### src/rtl/vga_layered_timing_pipe_if.sv
// Signal bundle between the VGA timing pipe, its framebuffer memory,
// the overlay sources and the DAC pins.
interface vga_layered_timing_pipe_if #(
    parameter int ADDR_W = 19,
    parameter int LAYERS = 2
);
    logic [ADDR_W-1:0]    ADDR;
    logic [9:0]           x_pos;
    logic [9:0]           y_pos;
    logic [23:0]          bg_bgr;
    logic [LAYERS-1:0]    layer_hit;
    logic [24*LAYERS-1:0] layer_bgr;
    logic                 frame_start;
    logic [15:0]          frame_count;
    logic                 oHS;
    logic                 oVS;
    logic                 oBLANK_n;
    logic [7:0]           b_data;
    logic [7:0]           g_data;
    logic [7:0]           r_data;

    modport master (
        output ADDR, x_pos, y_pos, frame_start, frame_count,
               oHS, oVS, oBLANK_n, b_data, g_data, r_data,
        input  bg_bgr, layer_hit, layer_bgr
    );

    modport slave (
        input  ADDR, x_pos, y_pos, frame_start, frame_count,
               oHS, oVS, oBLANK_n, b_data, g_data, r_data,
        output bg_bgr, layer_hit, layer_bgr
    );
endinterface

### src/rtl/vga_layered_timing_pipe.sv
// Parametrised VGA timing generator with linear framebuffer addressing,
// priority overlay merge and a sync/blank delay line matched to the
// background memory latency.
module vga_layered_timing_pipe #(
    parameter int H_ACTIVE = 640,
    parameter int H_FP     = 16,
    parameter int H_SYNC   = 96,
    parameter int H_BP     = 48,
    parameter int V_ACTIVE = 480,
    parameter int V_FP     = 10,
    parameter int V_SYNC   = 2,
    parameter int V_BP     = 33,
    parameter bit HS_POL   = 1'b0,
    parameter bit VS_POL   = 1'b0,
    parameter int ADDR_W   = 19,
    parameter int LAYERS   = 2,
    parameter int PIPE     = 2
) (
    input logic iVGA_CLK,
    input logic reset,
    vga_layered_timing_pipe_if.master bus
);
    localparam int H_TOTAL = H_ACTIVE + H_FP + H_SYNC + H_BP;
    localparam int V_TOTAL = V_ACTIVE + V_FP + V_SYNC + V_BP;

    localparam logic [15:0] H_ACT_END  = 16'(H_ACTIVE);
    localparam logic [15:0] H_SYNC_BEG = 16'(H_ACTIVE + H_FP);
    localparam logic [15:0] H_SYNC_END = 16'(H_ACTIVE + H_FP + H_SYNC);
    localparam logic [15:0] H_LAST     = 16'(H_TOTAL - 1);
    localparam logic [15:0] V_ACT_END  = 16'(V_ACTIVE);
    localparam logic [15:0] V_SYNC_BEG = 16'(V_ACTIVE + V_FP);
    localparam logic [15:0] V_SYNC_END = 16'(V_ACTIVE + V_FP + V_SYNC);
    localparam logic [15:0] V_LAST     = 16'(V_TOTAL - 1);

    typedef struct packed {
        logic        hs;
        logic        vs;
        logic        blank_n;
        logic        ovl_valid;
        logic [23:0] ovl_bgr;
    } stage_t;

    // A flushed stage: sync deasserted, blanked, no overlay.
    localparam stage_t IDLE_STAGE = {~HS_POL, ~VS_POL, 1'b0, 1'b0, 24'd0};

    logic [15:0]       h_cnt;
    logic [15:0]       v_cnt;
    logic [ADDR_W-1:0] addr_cnt;
    logic [15:0]       frame_cnt;
    logic              h_last;
    logic              frame_last;
    logic              active;
    logic              hs_now;
    logic              vs_now;
    logic              sel_valid;
    logic [23:0]       sel_bgr;
    logic              ovl_hit;
    stage_t            stage_now;
    stage_t            delay_line [PIPE];
    stage_t            dl_out;
    logic              out_hs;
    logic              out_vs;
    logic              out_blank_n;
    logic [23:0]       out_bgr;

    // Decode region membership and sync levels from the raw counters.
    always_comb begin
        h_last     = (h_cnt == H_LAST);
        frame_last = h_last && (v_cnt == V_LAST);
        active     = (h_cnt < H_ACT_END) && (v_cnt < V_ACT_END);
        hs_now     = ((h_cnt >= H_SYNC_BEG) && (h_cnt < H_SYNC_END)) ? HS_POL : ~HS_POL;
        vs_now     = ((v_cnt >= V_SYNC_BEG) && (v_cnt < V_SYNC_END)) ? VS_POL : ~VS_POL;
    end

    // Horizontal counter wraps every line and advances the line counter.
    always_ff @(posedge iVGA_CLK or posedge reset) begin
        if (reset) begin
            h_cnt <= 16'd0;
            v_cnt <= 16'd0;
        end else if (h_last) begin
            h_cnt <= 16'd0;
            v_cnt <= (v_cnt == V_LAST) ? 16'd0 : v_cnt + 16'd1;
        end else begin
            h_cnt <= h_cnt + 16'd1;
        end
    end

    // Linear address advances only across visible pixels, so no multiply is needed.
    always_ff @(posedge iVGA_CLK or posedge reset) begin
        if (reset) begin
            addr_cnt <= '0;
        end else if (frame_last) begin
            addr_cnt <= '0;
        end else if (active) begin
            addr_cnt <= addr_cnt + 1'b1;
        end
    end

    // Completed-frame counter, bumped on the final clock of every frame.
    always_ff @(posedge iVGA_CLK or posedge reset) begin
        if (reset) begin
            frame_cnt <= 16'd0;
        end else if (frame_last) begin
            frame_cnt <= frame_cnt + 16'd1;
        end
    end

    // Pick the lowest-indexed layer that claims the current pixel.
    always_comb begin
        sel_valid = 1'b0;
        sel_bgr   = 24'd0;
        for (int k = LAYERS - 1; k >= 0; k--) begin
            if (bus.layer_hit[k]) begin
                sel_valid = 1'b1;
                sel_bgr   = bus.layer_bgr[24*k +: 24];
            end
        end
    end

    assign ovl_hit   = active && sel_valid;
    assign stage_now = {hs_now, vs_now, active, ovl_hit, ovl_hit ? sel_bgr : 24'd0};
    assign dl_out    = delay_line[PIPE-1];

    // Delay line that waits out the background memory latency.
    always_ff @(posedge iVGA_CLK or posedge reset) begin
        if (reset) begin
            for (int i = 0; i < PIPE; i++) begin
                delay_line[i] <= IDLE_STAGE;
            end
        end else begin
            delay_line[0] <= stage_now;
            for (int i = 1; i < PIPE; i++) begin
                delay_line[i] <= delay_line[i-1];
            end
        end
    end

    // Final pin register: blanking forces black, overlay beats background.
    always_ff @(posedge iVGA_CLK or posedge reset) begin
        if (reset) begin
            out_hs      <= ~HS_POL;
            out_vs      <= ~VS_POL;
            out_blank_n <= 1'b0;
            out_bgr     <= 24'd0;
        end else begin
            out_hs      <= dl_out.hs;
            out_vs      <= dl_out.vs;
            out_blank_n <= dl_out.blank_n;
            if (!dl_out.blank_n) begin
                out_bgr <= 24'd0;
            end else if (dl_out.ovl_valid) begin
                out_bgr <= dl_out.ovl_bgr;
            end else begin
                out_bgr <= bus.bg_bgr;
            end
        end
    end

    assign bus.ADDR        = addr_cnt;
    assign bus.x_pos       = h_cnt[9:0];
    assign bus.y_pos       = v_cnt[9:0];
    assign bus.frame_start = (h_cnt == 16'd0) && (v_cnt == 16'd0);
    assign bus.frame_count = frame_cnt;
    assign bus.oHS         = out_hs;
    assign bus.oVS         = out_vs;
    assign bus.oBLANK_n    = out_blank_n;
    assign bus.b_data      = out_bgr[23:16];
    assign bus.g_data      = out_bgr[15:8];
    assign bus.r_data      = out_bgr[7:0];
endmodule
### src/flat_wrapper.sv
// flat-port wrapper written by rule: the top's interface ports become plain ports
module vga_layered_timing_pipe_flat 
#(
    parameter int H_ACTIVE = 640,
    parameter int H_FP     = 16,
    parameter int H_SYNC   = 96,
    parameter int H_BP     = 48,
    parameter int V_ACTIVE = 480,
    parameter int V_FP     = 10,
    parameter int V_SYNC   = 2,
    parameter int V_BP     = 33,
    parameter bit HS_POL   = 1'b0,
    parameter bit VS_POL   = 1'b0,
    parameter int ADDR_W   = 19,
    parameter int LAYERS   = 2,
    parameter int PIPE     = 2
)
  (iVGA_CLK, reset, bus_ADDR, bus_x_pos, bus_y_pos, bus_frame_start, bus_frame_count, bus_oHS, bus_oVS, bus_oBLANK_n, bus_b_data, bus_g_data, bus_r_data, bus_bg_bgr, bus_layer_hit, bus_layer_bgr);
  vga_layered_timing_pipe_if #(.ADDR_W(ADDR_W), .LAYERS(LAYERS)) bus_i ();
  input logic iVGA_CLK;
  input logic reset;
  output wire logic [$bits(bus_i.ADDR)-1:0] bus_ADDR;
  output wire logic [$bits(bus_i.x_pos)-1:0] bus_x_pos;
  output wire logic [$bits(bus_i.y_pos)-1:0] bus_y_pos;
  output wire logic [$bits(bus_i.frame_start)-1:0] bus_frame_start;
  output wire logic [$bits(bus_i.frame_count)-1:0] bus_frame_count;
  output wire logic [$bits(bus_i.oHS)-1:0] bus_oHS;
  output wire logic [$bits(bus_i.oVS)-1:0] bus_oVS;
  output wire logic [$bits(bus_i.oBLANK_n)-1:0] bus_oBLANK_n;
  output wire logic [$bits(bus_i.b_data)-1:0] bus_b_data;
  output wire logic [$bits(bus_i.g_data)-1:0] bus_g_data;
  output wire logic [$bits(bus_i.r_data)-1:0] bus_r_data;
  input wire logic [$bits(bus_i.bg_bgr)-1:0] bus_bg_bgr;
  input wire logic [$bits(bus_i.layer_hit)-1:0] bus_layer_hit;
  input wire logic [$bits(bus_i.layer_bgr)-1:0] bus_layer_bgr;
  assign bus_ADDR = bus_i.ADDR;
  assign bus_x_pos = bus_i.x_pos;
  assign bus_y_pos = bus_i.y_pos;
  assign bus_frame_start = bus_i.frame_start;
  assign bus_frame_count = bus_i.frame_count;
  assign bus_oHS = bus_i.oHS;
  assign bus_oVS = bus_i.oVS;
  assign bus_oBLANK_n = bus_i.oBLANK_n;
  assign bus_b_data = bus_i.b_data;
  assign bus_g_data = bus_i.g_data;
  assign bus_r_data = bus_i.r_data;
  assign bus_i.bg_bgr = bus_bg_bgr;
  assign bus_i.layer_hit = bus_layer_hit;
  assign bus_i.layer_bgr = bus_layer_bgr;
  vga_layered_timing_pipe #(.H_ACTIVE(H_ACTIVE), .H_FP(H_FP), .H_SYNC(H_SYNC), .H_BP(H_BP), .V_ACTIVE(V_ACTIVE), .V_FP(V_FP), .V_SYNC(V_SYNC), .V_BP(V_BP), .HS_POL(HS_POL), .VS_POL(VS_POL), .ADDR_W(ADDR_W), .LAYERS(LAYERS), .PIPE(PIPE)) u_core (.iVGA_CLK(iVGA_CLK), .reset(reset), .bus(bus_i));
endmodule
### config.mk
export PLATFORM = ihp-sg13g2
export DESIGN_NAME = vga_layered_timing_pipe_flat
export DESIGN_NICKNAME = d
export VERILOG_FILES = /design/src/rtl/vga_layered_timing_pipe_if.sv /design/src/rtl/vga_layered_timing_pipe.sv /design/src/flat_wrapper.sv
export SDC_FILE = /design/constraint.sdc
export NUM_CORES = 1
export LEC_CHECK = 0
export BUFFER_PORTS_ARGS = -buffer_cell sg13g2_buf_2
export CORE_MARGIN = 18
export CORE_UTILIZATION = 54
export CTS_CLUSTER_SIZE = 5
export DETAILED_ROUTE_END_ITERATION = 16
export PLACE_DENSITY = 0.82
export SYNTH_ARGS = -nofsm -noshare
export SYNTH_HDL_FRONTEND = slang
export SYNTH_SLANG_ARGS = --single-unit
### constraint.sdc
create_clock -name iVGA_CLK -period 7.55 [get_ports iVGA_CLK]
set_input_delay 0.755 -clock iVGA_CLK [delete_from_list [all_inputs] [get_ports iVGA_CLK]]
set_output_delay 0.755 -clock iVGA_CLK [all_outputs]
set_load 0.02 [all_outputs]
After elaboration in Yosys (flattened, before gate mapping)
Cells that the tools add are included.

Output and inout bits: 83. Input port bits: 76. Flip-flop bits (word level): 150. Logic and storage cells: 52.

Magnitude comparators: 6. Add/subtract/negate cells: 4. Reductions and logical operators: 9. Equal/unequal tests: 2. Mux-type cells: 13.

Operator list (count): $mux 24 (5); $add 16x1->16 const B (3); $mux 19 (2); $eq 16x10->1 const B (2); $logic_not 16->1 (2); $lt 16x10->1 const B (2); $lt 16x9->1 const B (2); $mux 16 (2); $add 19x1->19 const B (1); $ge 16x10->1 const B (1); $ge 16x9->1 const B (1); $logic_and 1x1->1 (6); $mux 1 (4); $reduce_bool 2->1 (1).

Depth between registers and ports, before layout
Gate-level depths: netlist of the first run.

Depth in word-level cells: 4. Mapped depth: 9.

Worst setup path after synthesis of the first run
Ideal clock, no wire load.

Kind: register -> output. Start point: reg u_core.v_cnt[0]. End point: out bus_frame_start. Required time: 6.795 ns. Cell stages (with the launch flop): 4. Arrival time: 0.928 ns. Path buffers: 0. Path slack: 5.867 ns. Cell sequence: dfrbpq_1 -> nor4_1 -> nand4_1 -> nor4_1.

Cells in the longest elaborated chain, start to end: 2.

RTL lines: start: declaration (line vga_layered_timing_pipe.sv:47) `logic [15:0] v_cnt;`; start signal: assignment (line vga_layered_timing_pipe.sv:82) `v_cnt <= (v_cnt == V_LAST) ? 16'd0 : v_cnt + 16'd1;`; $logic_not 16->1 (line vga_layered_timing_pipe.sv:162) `assign bus.frame_start = (h_cnt == 16'd0) && (v_cnt == 16'd0);`; $logic_and 1x1->1 (line vga_layered_timing_pipe.sv:162); end: declaration (line flat_wrapper.sv:25) `output wire logic [$bits(bus_i.frame_start)-1:0] bus_frame_start;`.

Every way passes these cells.

Final worst setup path of the first run
Ends and elaborated chain as after synthesis.

==> run metrics, run 1 <==
Area growth, synth to finish=24.8%; I/O Buffers=approximately 160; drt total wl=21,200 um; footprint of the multi-input gates=around 0.0037 mm^2; #FFs+latches synth=150; Crit path top cell by count=nor4_1; Worst setup EP type=primary output; die area=0.0333 mm^2; grt ovf=0; final setup vio count=0; period utilization=29.6%; Crit Path Class=flop to primary output; CP max stage cell=nor4_1; # Taps=0; hold crit path type=flop to flop; worst-skew pair later-pin latency=360 ps; CP max stage delay=approximately 250 ps; Initial Utilization=~55%; fin crit period=about 2200 ps; first-pass GRT wire length=32,600 um; r2r endpoint=u_core.bus.frame_count[4]$_DFFE_PP0P_; Placer Congestion=0.526; ranking of synthesized cells by area=dfrbpq_1 (63%), xnor2_1 (6.0%), mux2_1 (4.5%), nor2_1 (3.3%), and2_1 (3.1%); crit path launch type=flop; post_cts resized=0; hold worst-path end=u_core.delay_line[17]$_DFF_PP0_; Worst EP arrival=approximately 1500 ps; CTS Sinks=150; worst IR drop on VDD=0.00500 V; DP Wirelength=15,900 um; pins over their fanout limit=1; post-synth top area share=a little under two thirds; post-synthesis sequential area ratio=63.4%; Cell Rows=38; RR Startpoint=u_core.h_cnt[10]$_DFF_PP0_; setup TNS=0 ps; Worst slew margin=around four fifths; Worst EP required=~6800 ps; power per cell area=143 mW/mm^2; nets@finish=slightly above 800; via count=about 4.6k; cell taking the most area after synthesis=dfrbpq_1; Vert. Die Dim=183 um; Max Clock Skew=10.3 ps; Synth Flop Type=dfrbpq_1; Max-cap violations=0; H-tree depth=5; pre-CTS setup slack=about 5300 ps; Fillers=923; Register Area=0.00735 mm^2; fin cells=759; Syn Area/Cell=20.9 um^2; CTS root buf=buf_8; initial antenna violation count=0; Tot GR Track Use=about 8.6%; Worst R2R Path Depth=6; setup bufs post-CTS=0; Placeable Area=0.0210 mm^2; diodes inserted=0; R2R Setup Slk=between 5000 and 6000 ps; pin count of the biggest net entering global routing=17; chip width=183 um; CTS tree=built; Clock Pin Slew Worst Setup and Hold Paths=approximately 30 ps; CTS Buffer Depth=3; layout cell share with drive strength beyond 1=28.2%; setup ws final=between 5000 and 6000 ps; Syn Nets=631; post-route ant nets=0; initial DRC count=235; overall power=between 2 and 2.5 mW; post-synth cell types=28; cell count after synthesis=555; Hold Violations, Final=0; Synth Cell Area=0.0116 mm^2; Fmax=448 MHz; hold path start=u_core.delay_line[45]$_DFF_PP0_; leakage=around 520 nW; number of vias per cell=6.01; CP Cell Sequence=nor4_1 -> nand4_1 -> nor4_1 -> buf_2; CP max FO=7; TritonRoute pass-1 iters=4; unrepaired setup endpoints after global routing=no; Inst Count DP=700; Top Ports=~160; vias in the first global route=4,599; Least-Margin Pin Slew=a little over 500 ps; DR DRC count=0; post-layout util=69.0%; failing checks=max-fanout violations; outcome=finished, violations left; Yosys warning count=1; hold buffer count at cts=0; hold path depth=0; TritonCTS buffer count=49; fin. max-slew vios=0; routed len/inst=28.0 um
-- cells in the final DEF (no fill, tap or decap), drive strengths merged --
cell,count
nor2,54
inv,28
xnor2,48
o21ai,3
and2,39
mux2,29
nand4,26
and4,9
a21o,2
buf,251
and3,6
nand3,12
or2,2
xor2,8
a221oi,2
dfrbpq,150
nor4,19
nor2b,2
nand2,26
or3,2
nor3,13
nand2b,3
a22oi,25
-- worst max-delay path by stage --
stage / endpoint / from / slack (ps)
final: bus_frame_start / u_core.v_cnt[0]$_DFFE_PP0P_ / 5320
after global routing: bus_frame_start / u_core.v_cnt[10]$_DFFE_PP0P_ / 5240
after CTS: bus_frame_start / u_core.v_cnt[1]$_DFFE_PP0P_ / 5330
after detailed placement: u_core.out_bgr[18]$_DFF_PP0_ / reset / 5320
after global placement: u_core.out_bgr[15]$_DFF_PP0_ / reset / 5380
after floorplan: u_core.bus.ADDR[0]$_DFFE_PP0P_ / reset / 4030
-- sequential cells by signal (all words and copies together) (netlist names) --
name / flops
u_core.bus.ADDR: 19
u_core.bus.frame_count: 16
u_core.bus.oBLANK_n: 1
u_core.bus.oHS: 1
u_core.bus.oVS: 1
u_core.delay_line: 56
u_core.h_cnt: 16
u_core.out_bgr: 24
u_core.v_cnt: 16
-- power by group --
group          internal, mW  switching (mW)
logic                0.0320          0.0343
clock network         0.631           0.269
registers              1.10         0.00474
total                  1.76           0.308
-- stage by stage --
step | hold WS, ps | instance area [um^2]
3_5_place_dp | 184 | 12900
2_1_floorplan | 184 | 11600
3_3_place_gp | 184 | 12900
5_1_grt | 177 | 14500
6_report | 188 | 14500
4_1_cts | 180 | 14500
-- synthesized netlist by cell type, drive strengths merged, types with 3 or more instances --
library cell and instances:
nor3 13, xor2 8, nand3 12, o21ai 3, nor4 19, nor2 54
dfrbpq 150, and4 9, nand4 26, nand2b 3, mux2 29, a22oi 25
and3 6, nand2 26, inv 18, xnor2 48, and2 39, buf 57
-- per-layer routing --
metal	share of wire (%)	vias up	routed length, um	track usage [%]
Metal1	-	2397	-	-
Metal2	60	2062	12700	24.5
Metal3	37	103	7920	11.4
Metal4	2.7	0	566	0.0810
Metal5	0	-	0	0
-- critical path, delay by kind of cell (launching register included) --
kind / cells / cell delay (ps)
simple gates: 3 / 740
flops: 1 / 220
buf+inv: 1 / 160
-- kinds of logic (layout without fill, tap and decap cells) --
kind of cell	count (synthesis)	in the layout	synth area share (%)
muxes	29	29	4.54
buffers and inverters	75	279	4.65
xor gates and xnor gates	56	56	7.01
and+or+nand+nor	213	213	17.4
AOI/OAI and AO/OA	32	32	3.04
DFF	150	150	63.4
-- final cells by class --
| type | count | area share [%] |
|---|---|---|
| sequential | 150 | 50.8 |
| clock buffer | 49 | 10.4 |
| timing repair buffer | 202 | 12.1 |
| multi-input combinational | 330 | 25.6 |
| inverter | 18 | 0.677 |
| clock inverter | 10 | 0.376 |
No activity file was read; power rests on OpenSTA's default activity.
==> run 2, diff against run 1 <==
--- a/config.mk
+++ b/config.mk
@@ -5,12 +5,13 @@
 export SDC_FILE = /design/constraint.sdc
 export NUM_CORES = 1
 export LEC_CHECK = 0
+export ABC_AREA = 1
 export BUFFER_PORTS_ARGS = -buffer_cell sg13g2_buf_2
 export CORE_MARGIN = 18
-export CORE_UTILIZATION = 54
+export CORE_UTILIZATION = 48
 export CTS_CLUSTER_SIZE = 5
 export DETAILED_ROUTE_END_ITERATION = 16
-export PLACE_DENSITY = 0.82
+export PLACE_DENSITY = 0.77
 export SYNTH_ARGS = -nofsm -noshare
 export SYNTH_HDL_FRONTEND = slang
 export SYNTH_SLANG_ARGS = --single-unit
==> constraint.sdc (replaced) <==
create_clock -name iVGA_CLK -period 2 [get_ports iVGA_CLK]
set_input_delay 0.2 -clock iVGA_CLK [delete_from_list [all_inputs] [get_ports iVGA_CLK]]
set_output_delay 0.2 -clock iVGA_CLK [all_outputs]
set_load 0.02 [all_outputs]
==> run metrics, run 2 <==
vias in the first global route=just under 5k; Initial Utilization=about half; final setup vio count=0; Synth Cell Area=0.0113 mm^2; cell taking the most area after synthesis=dfrbpq_1; CTS root buf=buf_8; TritonCTS buffer count=about 50; routed len/inst=25.7 um; DR DRC count=0; pre-CTS setup slack=between 200 and 300 ps; outcome=finished, violations left; Register Area=0.00735 mm^2; pin count of the biggest net entering global routing=17; Cell Rows=40; cell count after synthesis=595; CP max FO=8; Worst EP required=2240 ps; pins over their fanout limit=1; hold slack=between 30 and 40 ps; post-route ant nets=0; hold crit path type=primary input to flop; fin crit period=1740 ps; power per cell area=532 mW/mm^2; die area=roughly 0.036 mm^2; most instantiated cells after synthesis=dfrbpq_1 (150), inv_1 (75), nor2_1 (58), a21oi_1 (39), buf_1 (37); footprint of the multi-input gates=0.00319 mm^2; Placed Area=0.0128 mm^2; post-synth top area share=65.0%; chip width=189 um; Fillers=1,086; commonest non-fill, non-tap cell in the layout=buf_2; CTS tree=built; grt ovf=0; fin. max-slew vios=0; unrepaired setup endpoints after global routing=no; Area growth, synth to finish=30.8%; Syn Area/Cell=around 19 um^2; R2R Setup Slk=260 ps; crit path launch type=flop; post-synth cell types=30; Fmax=576 MHz; via count=slightly below 5k; CP endpoint=u_core.bus.frame_count[6]$_DFFE_PP0P_; Hold Violations, Final=0; nets@finish=917; number of vias per cell=around 5.7; max reg flops=56; Yosys warning count=1; commonest cells after routing, fill and taps aside=buf_2 (159), dfrbpq_1 (150), inv_1 (84), nor2_1 (58), buf_1 (49); initial DRC count=approximately 260; Least-Margin Pin Slew=411 ps; setup bufs post-CTS=0; RR Startpoint=u_core.h_cnt[0]$_DFF_PP0_; first-pass GRT wire length=between 30,000 and 40,000 um; drt total wl=21,800 um; period utilization=86.9%; CTS Buffer Depth=3; Crit Path Class=flop to flop; Max-cap violations=0; worst-skew pair later-pin latency=about 380 ps; H-tree depth=5; Reg with most FFs=u_core.delay_line; hold buffer count at cts=0; diodes inserted=0; design area=0.0148 mm^2; Tot GR Track Use=8.06%; setup ws final=about 260 ps; Worst slew margin=83.6%; setup TNS=0 ps; worst IR drop on VDD=0.00361 V; Worst R2R Path Depth=10; Synth Flop Type=dfrbpq_1; #FFs+latches synth=150; Vert. Die Dim=189 um; Max Clock Skew=19.4 ps; TritonRoute pass-1 iters=4; CTS Sinks=150; count leader, synth=dfrbpq_1; Top Ports=159; initial antenna violation count=0; r2r endpoint=u_core.bus.frame_count[6]$_DFFE_PP0P_; Syn Nets=671; layout cell share with drive strength beyond 1=28.0%; failing checks=max-fanout violations; Placeable Area=0.0232 mm^2; Placer Congestion=0.516; # Taps=0; ranking of synthesized cells by area=dfrbpq_1 (65%), nor2_1 (3.7%), inv_1 (3.6%), xnor2_1 (3.3%), a21oi_1 (3.1%); leakage=around 650 nW; post_cts resized=0; DP Wirelength=16,400 um; Worst EP arrival=1980 ps; launch point of the worst path=u_core.h_cnt[0]$_DFF_PP0_; Clock Pin Slew Worst Setup and Hold Paths=roughly 30 ps; I/O Buffers=158; post-synthesis sequential area ratio=65.0%; Worst setup EP type=flop
==> run 2: report_power, final <==
group | switching [mW] | internal [mW]
clock | 1.03 | 2.38
combinational | 0.144 | 0.131
sequential | 0.0153 | 4.16
total | 1.19 | 6.67
==> run 2: final cells by class <==
| cell class | instances | share of cell area (%) |
|---|---|---|
| inverters | 77 | 2.90 |
| flip-flops and latches | 150 | 49.7 |
| multi-input cells | 327 | 21.6 |
| clock buffers | 49 | 10.2 |
| repair buffers | 236 | 15.3 |
| clock inverters | 10 | 0.368 |
==> run 2: through the flow <==
stage,instances,power [mW],utilization [%]
6_report,849,7.86,63.8
2_1_floorplan,595,4.32,-
4_1_cts,821,7.87,61.9
3_3_place_gp,762,4.44,55.1
5_1_grt,849,8.09,63.8
3_5_place_dp,762,4.44,55.1
==> run 2: cells by family (layout without fill, tap and decap cells) <==
family	after synthesis	count (layout)	synth area share (%)
flip-flops	150	150	65.0
AO/OA/AOI/OAI	95	95	8.01
AND/OR/NAND/NOR	201	201	16.2
XOR/XNOR	31	31	3.98
buffers and inverters	118	372	6.75
==> run 2: worst max-delay path, stage by stage, from the launching register on <==
cell      delay [ps]
dfrbpq_1         230
nand2_2          100
nor3_2           170
nand2_2          130
nor4_2           310
nand2_1          290
inv_4             80
nand2_2           70
nor2b_2           80
nand2_1           70
xnor2_1           90
==> run 2: how the worst min path moves through the flow <==
| stage | cells past startpoint | slack, ps | start | to |
|---|---|---|---|---|
| floorplan | 0 | 180 | u_core.delay_line[27]$_DFF_PP1_ | u_core.bus.oHS$_DFF_PP1_ |
| global placement | 0 | 180 | u_core.delay_line[45]$_DFF_PP0_ | u_core.delay_line[17]$_DFF_PP0_ |
| detailed placement | 0 | 180 | u_core.delay_line[42]$_DFF_PP0_ | u_core.delay_line[14]$_DFF_PP0_ |
| CTS | 3 | 7 | bus_layer_bgr[36] | u_core.delay_line[40]$_DFF_PP0_ |
| global route | 3 | -20 | bus_layer_bgr[4] | u_core.delay_line[32]$_DFF_PP0_ |
| finish | 3 | 40 | bus_layer_bgr[44] | u_core.delay_line[48]$_DFF_PP0_ |
==> run 2: layer usage <==
metal   up-vias  GRT usage, %  routed length [um]
Metal5        -             0                  17
Metal4        2        0.0498                 795
Metal3      106          11.0                8250
Metal2     2171          22.5               12700
Metal1     2563             -                   -
==> run 3, diff against run 2 <==
--- a/config.mk
+++ b/config.mk
@@ -8,10 +8,10 @@
 export ABC_AREA = 1
 export BUFFER_PORTS_ARGS = -buffer_cell sg13g2_buf_2
 export CORE_MARGIN = 18
-export CORE_UTILIZATION = 48
+export CORE_UTILIZATION = 54
 export CTS_CLUSTER_SIZE = 5
 export DETAILED_ROUTE_END_ITERATION = 16
-export PLACE_DENSITY = 0.77
+export PLACE_DENSITY = 0.82
 export SYNTH_ARGS = -nofsm -noshare
 export SYNTH_HDL_FRONTEND = slang
 export SYNTH_SLANG_ARGS = --single-unit
==> constraint.sdc (replaced) <==
create_clock -name iVGA_CLK -period 2.14 [get_ports iVGA_CLK]
set_input_delay 0.214 -clock iVGA_CLK [delete_from_list [all_inputs] [get_ports iVGA_CLK]]
set_output_delay 0.214 -clock iVGA_CLK [all_outputs]
set_load 0.02 [all_outputs]
==> run metrics, run 3 (same netlist as run 2, synthesis figures left out) <==
outcome=finished, violations left; failing checks=max-fanout violations; pins over their fanout limit=1; CTS root buf=buf_8; Worst EP required=2380 ps; Initial Utilization=54.6%; setup bufs post-CTS=0; Placer Congestion=between 0.5 and 0.6; Least-Margin Pin Slew=319 ps; post-layout util=between 60% and 70%; setup ws final=approximately 400 ps; design area=0.0143 mm^2; I/O Buffers=158; Max-cap violations=0; Worst slew margin=87.3%; period utilization=81.2%; Area growth, synth to finish=26.6%; initial antenna violation count=0; DR DRC count=0; pre-CTS setup slack=432 ps; Vert. Die Dim=between 150 and 200 um; fin crit period=around 1700 ps; hold path start=bus_bg_bgr[7]; initial DRC count=282; worst IR drop on VDD=roughly 0.0043 V; unrepaired setup endpoints after global routing=no; Max Clock Skew=approximately 6.5 ps; worst-skew pair later-pin latency=roughly 360 ps; post-route ant nets=0; setup TNS=0 ps; hold buffer count at cts=0; Worst setup EP type=flop; routed len/inst=26.1 um; pin count of the biggest net entering global routing=17; via count=4,748; DP Wirelength=16,200 um; power per cell area=approximately 500 mW/mm^2; RR Startpoint=u_core.h_cnt[0]$_DFF_PP0_; launch point of the worst path=u_core.h_cnt[0]$_DFF_PP0_; Hold Violations, Final=0; final setup vio count=0; commonest non-fill, non-tap cell in the layout=buf_2; vias in the first global route=4,933; chip width=around 180 um; hold crit path type=primary input to flop; leakage=517 nW; CTS tree=built; CTS Sinks=150; layout cell share with drive strength beyond 1=29.1%; Metal3 routed WL=approximately 8600 um; number of vias per cell=5.80; Worst EP arrival=1980 ps; Reg with most FFs=u_core.delay_line; hold slack=55.5 ps; diodes inserted=0; Top Ports=159; Cell Rows=38; Metal4 WL=864 um; Placed Area=between 0.01 and 0.015 mm^2; die area=0.0326 mm^2; nets@finish=886; max reg flops=between 50 and 60; Clock Pin Slew Worst Setup and Hold Paths=30 ps; crit path launch type=flop; Crit Path Class=flop to flop; length of routed wiring on Metal2=11,900 um; CTS Buffer Depth=3; Tot GR Track Use=8.80%; TritonRoute pass-1 iters=4; # Taps=0; fin. max-slew vios=0; first-pass GRT wire length=33,800 um; Fmax=575 MHz; Placeable Area=0.0207 mm^2; drt total wl=21,400 um; grt ovf=0; H-tree depth=5; commonest cells after routing, fill and taps aside=buf_2 (159), dfrbpq_1 (150), inv_1 (84), nor2_1 (58), buf_1 (46); CP max FO=8; post_cts resized=0; TritonCTS buffer count=between 40 and 50
## run 3: cell count changes in the layout (fill, tap and decap cells not counted), sizes merged
cell | previous run | this run
dlygate4sd3 | 28 | 0
buf | 257 | 254
## run 3: critical path, cell delays in order (launching register included)
cell      delay [ps]
dfrbpq_1         240
nand2_2          100
nor3_2           170
nand2_2          120
nor4_2           240
nand2_1          230
buf_1            190
nor3_2           140
nand2_1           90
xnor2_1           90
## run 3: final timing paths
path,to,slack (ps),depth (start not counted)
worst max-delay path,u_core.bus.frame_count[3]$_DFFE_PP0P_,400,9
worst min-delay path,u_core.out_bgr[7]$_DFF_PP0_,60,3
worst max register to register,u_core.bus.frame_count[3]$_DFFE_PP0P_,400,9
worst min register to register,u_core.delay_line[3]$_DFF_PP0_,190,0
max in group asynchronous,u_core.out_bgr[20]$_DFF_PP0_,1310,5
min in group asynchronous,u_core.bus.oVS$_DFF_PP1_,260,3
## run 3: power by group
part	switching [mW]	internal, mW
Sequential	0.0150	3.89
Clock	0.947	2.23
Combinational	0.133	0.0922
Total	1.09	6.20
## run 3: cell type report
cell class	instances	area, um^2
Sequential cell	150	7350
Fill cell	902	6380
Multi-Input combinational cell	327	3190
Timing Repair Buffer	205	1780
Clock buffer	49	1500
Inverter	77	428
Clock inverter	10	54.4
## run 3: metrics by stage
stage | cells | power (mW)
floorplan | 595 | 4.04
global placement | 759 | 4.14
detailed placement | 759 | 4.15
CTS | 818 | 7.34
global route | 818 | 7.50
finish | 818 | 7.30
## run 3: layer usage
metal | global-route usage [%] | up-vias | share of wire [%]
Metal5 | 0 | - | 0
Metal4 | 0.410 | 0 | 4.0
Metal3 | 12.5 | 130 | 40
Metal2 | 23.7 | 2118 | 56
Metal1 | - | 2500 | -
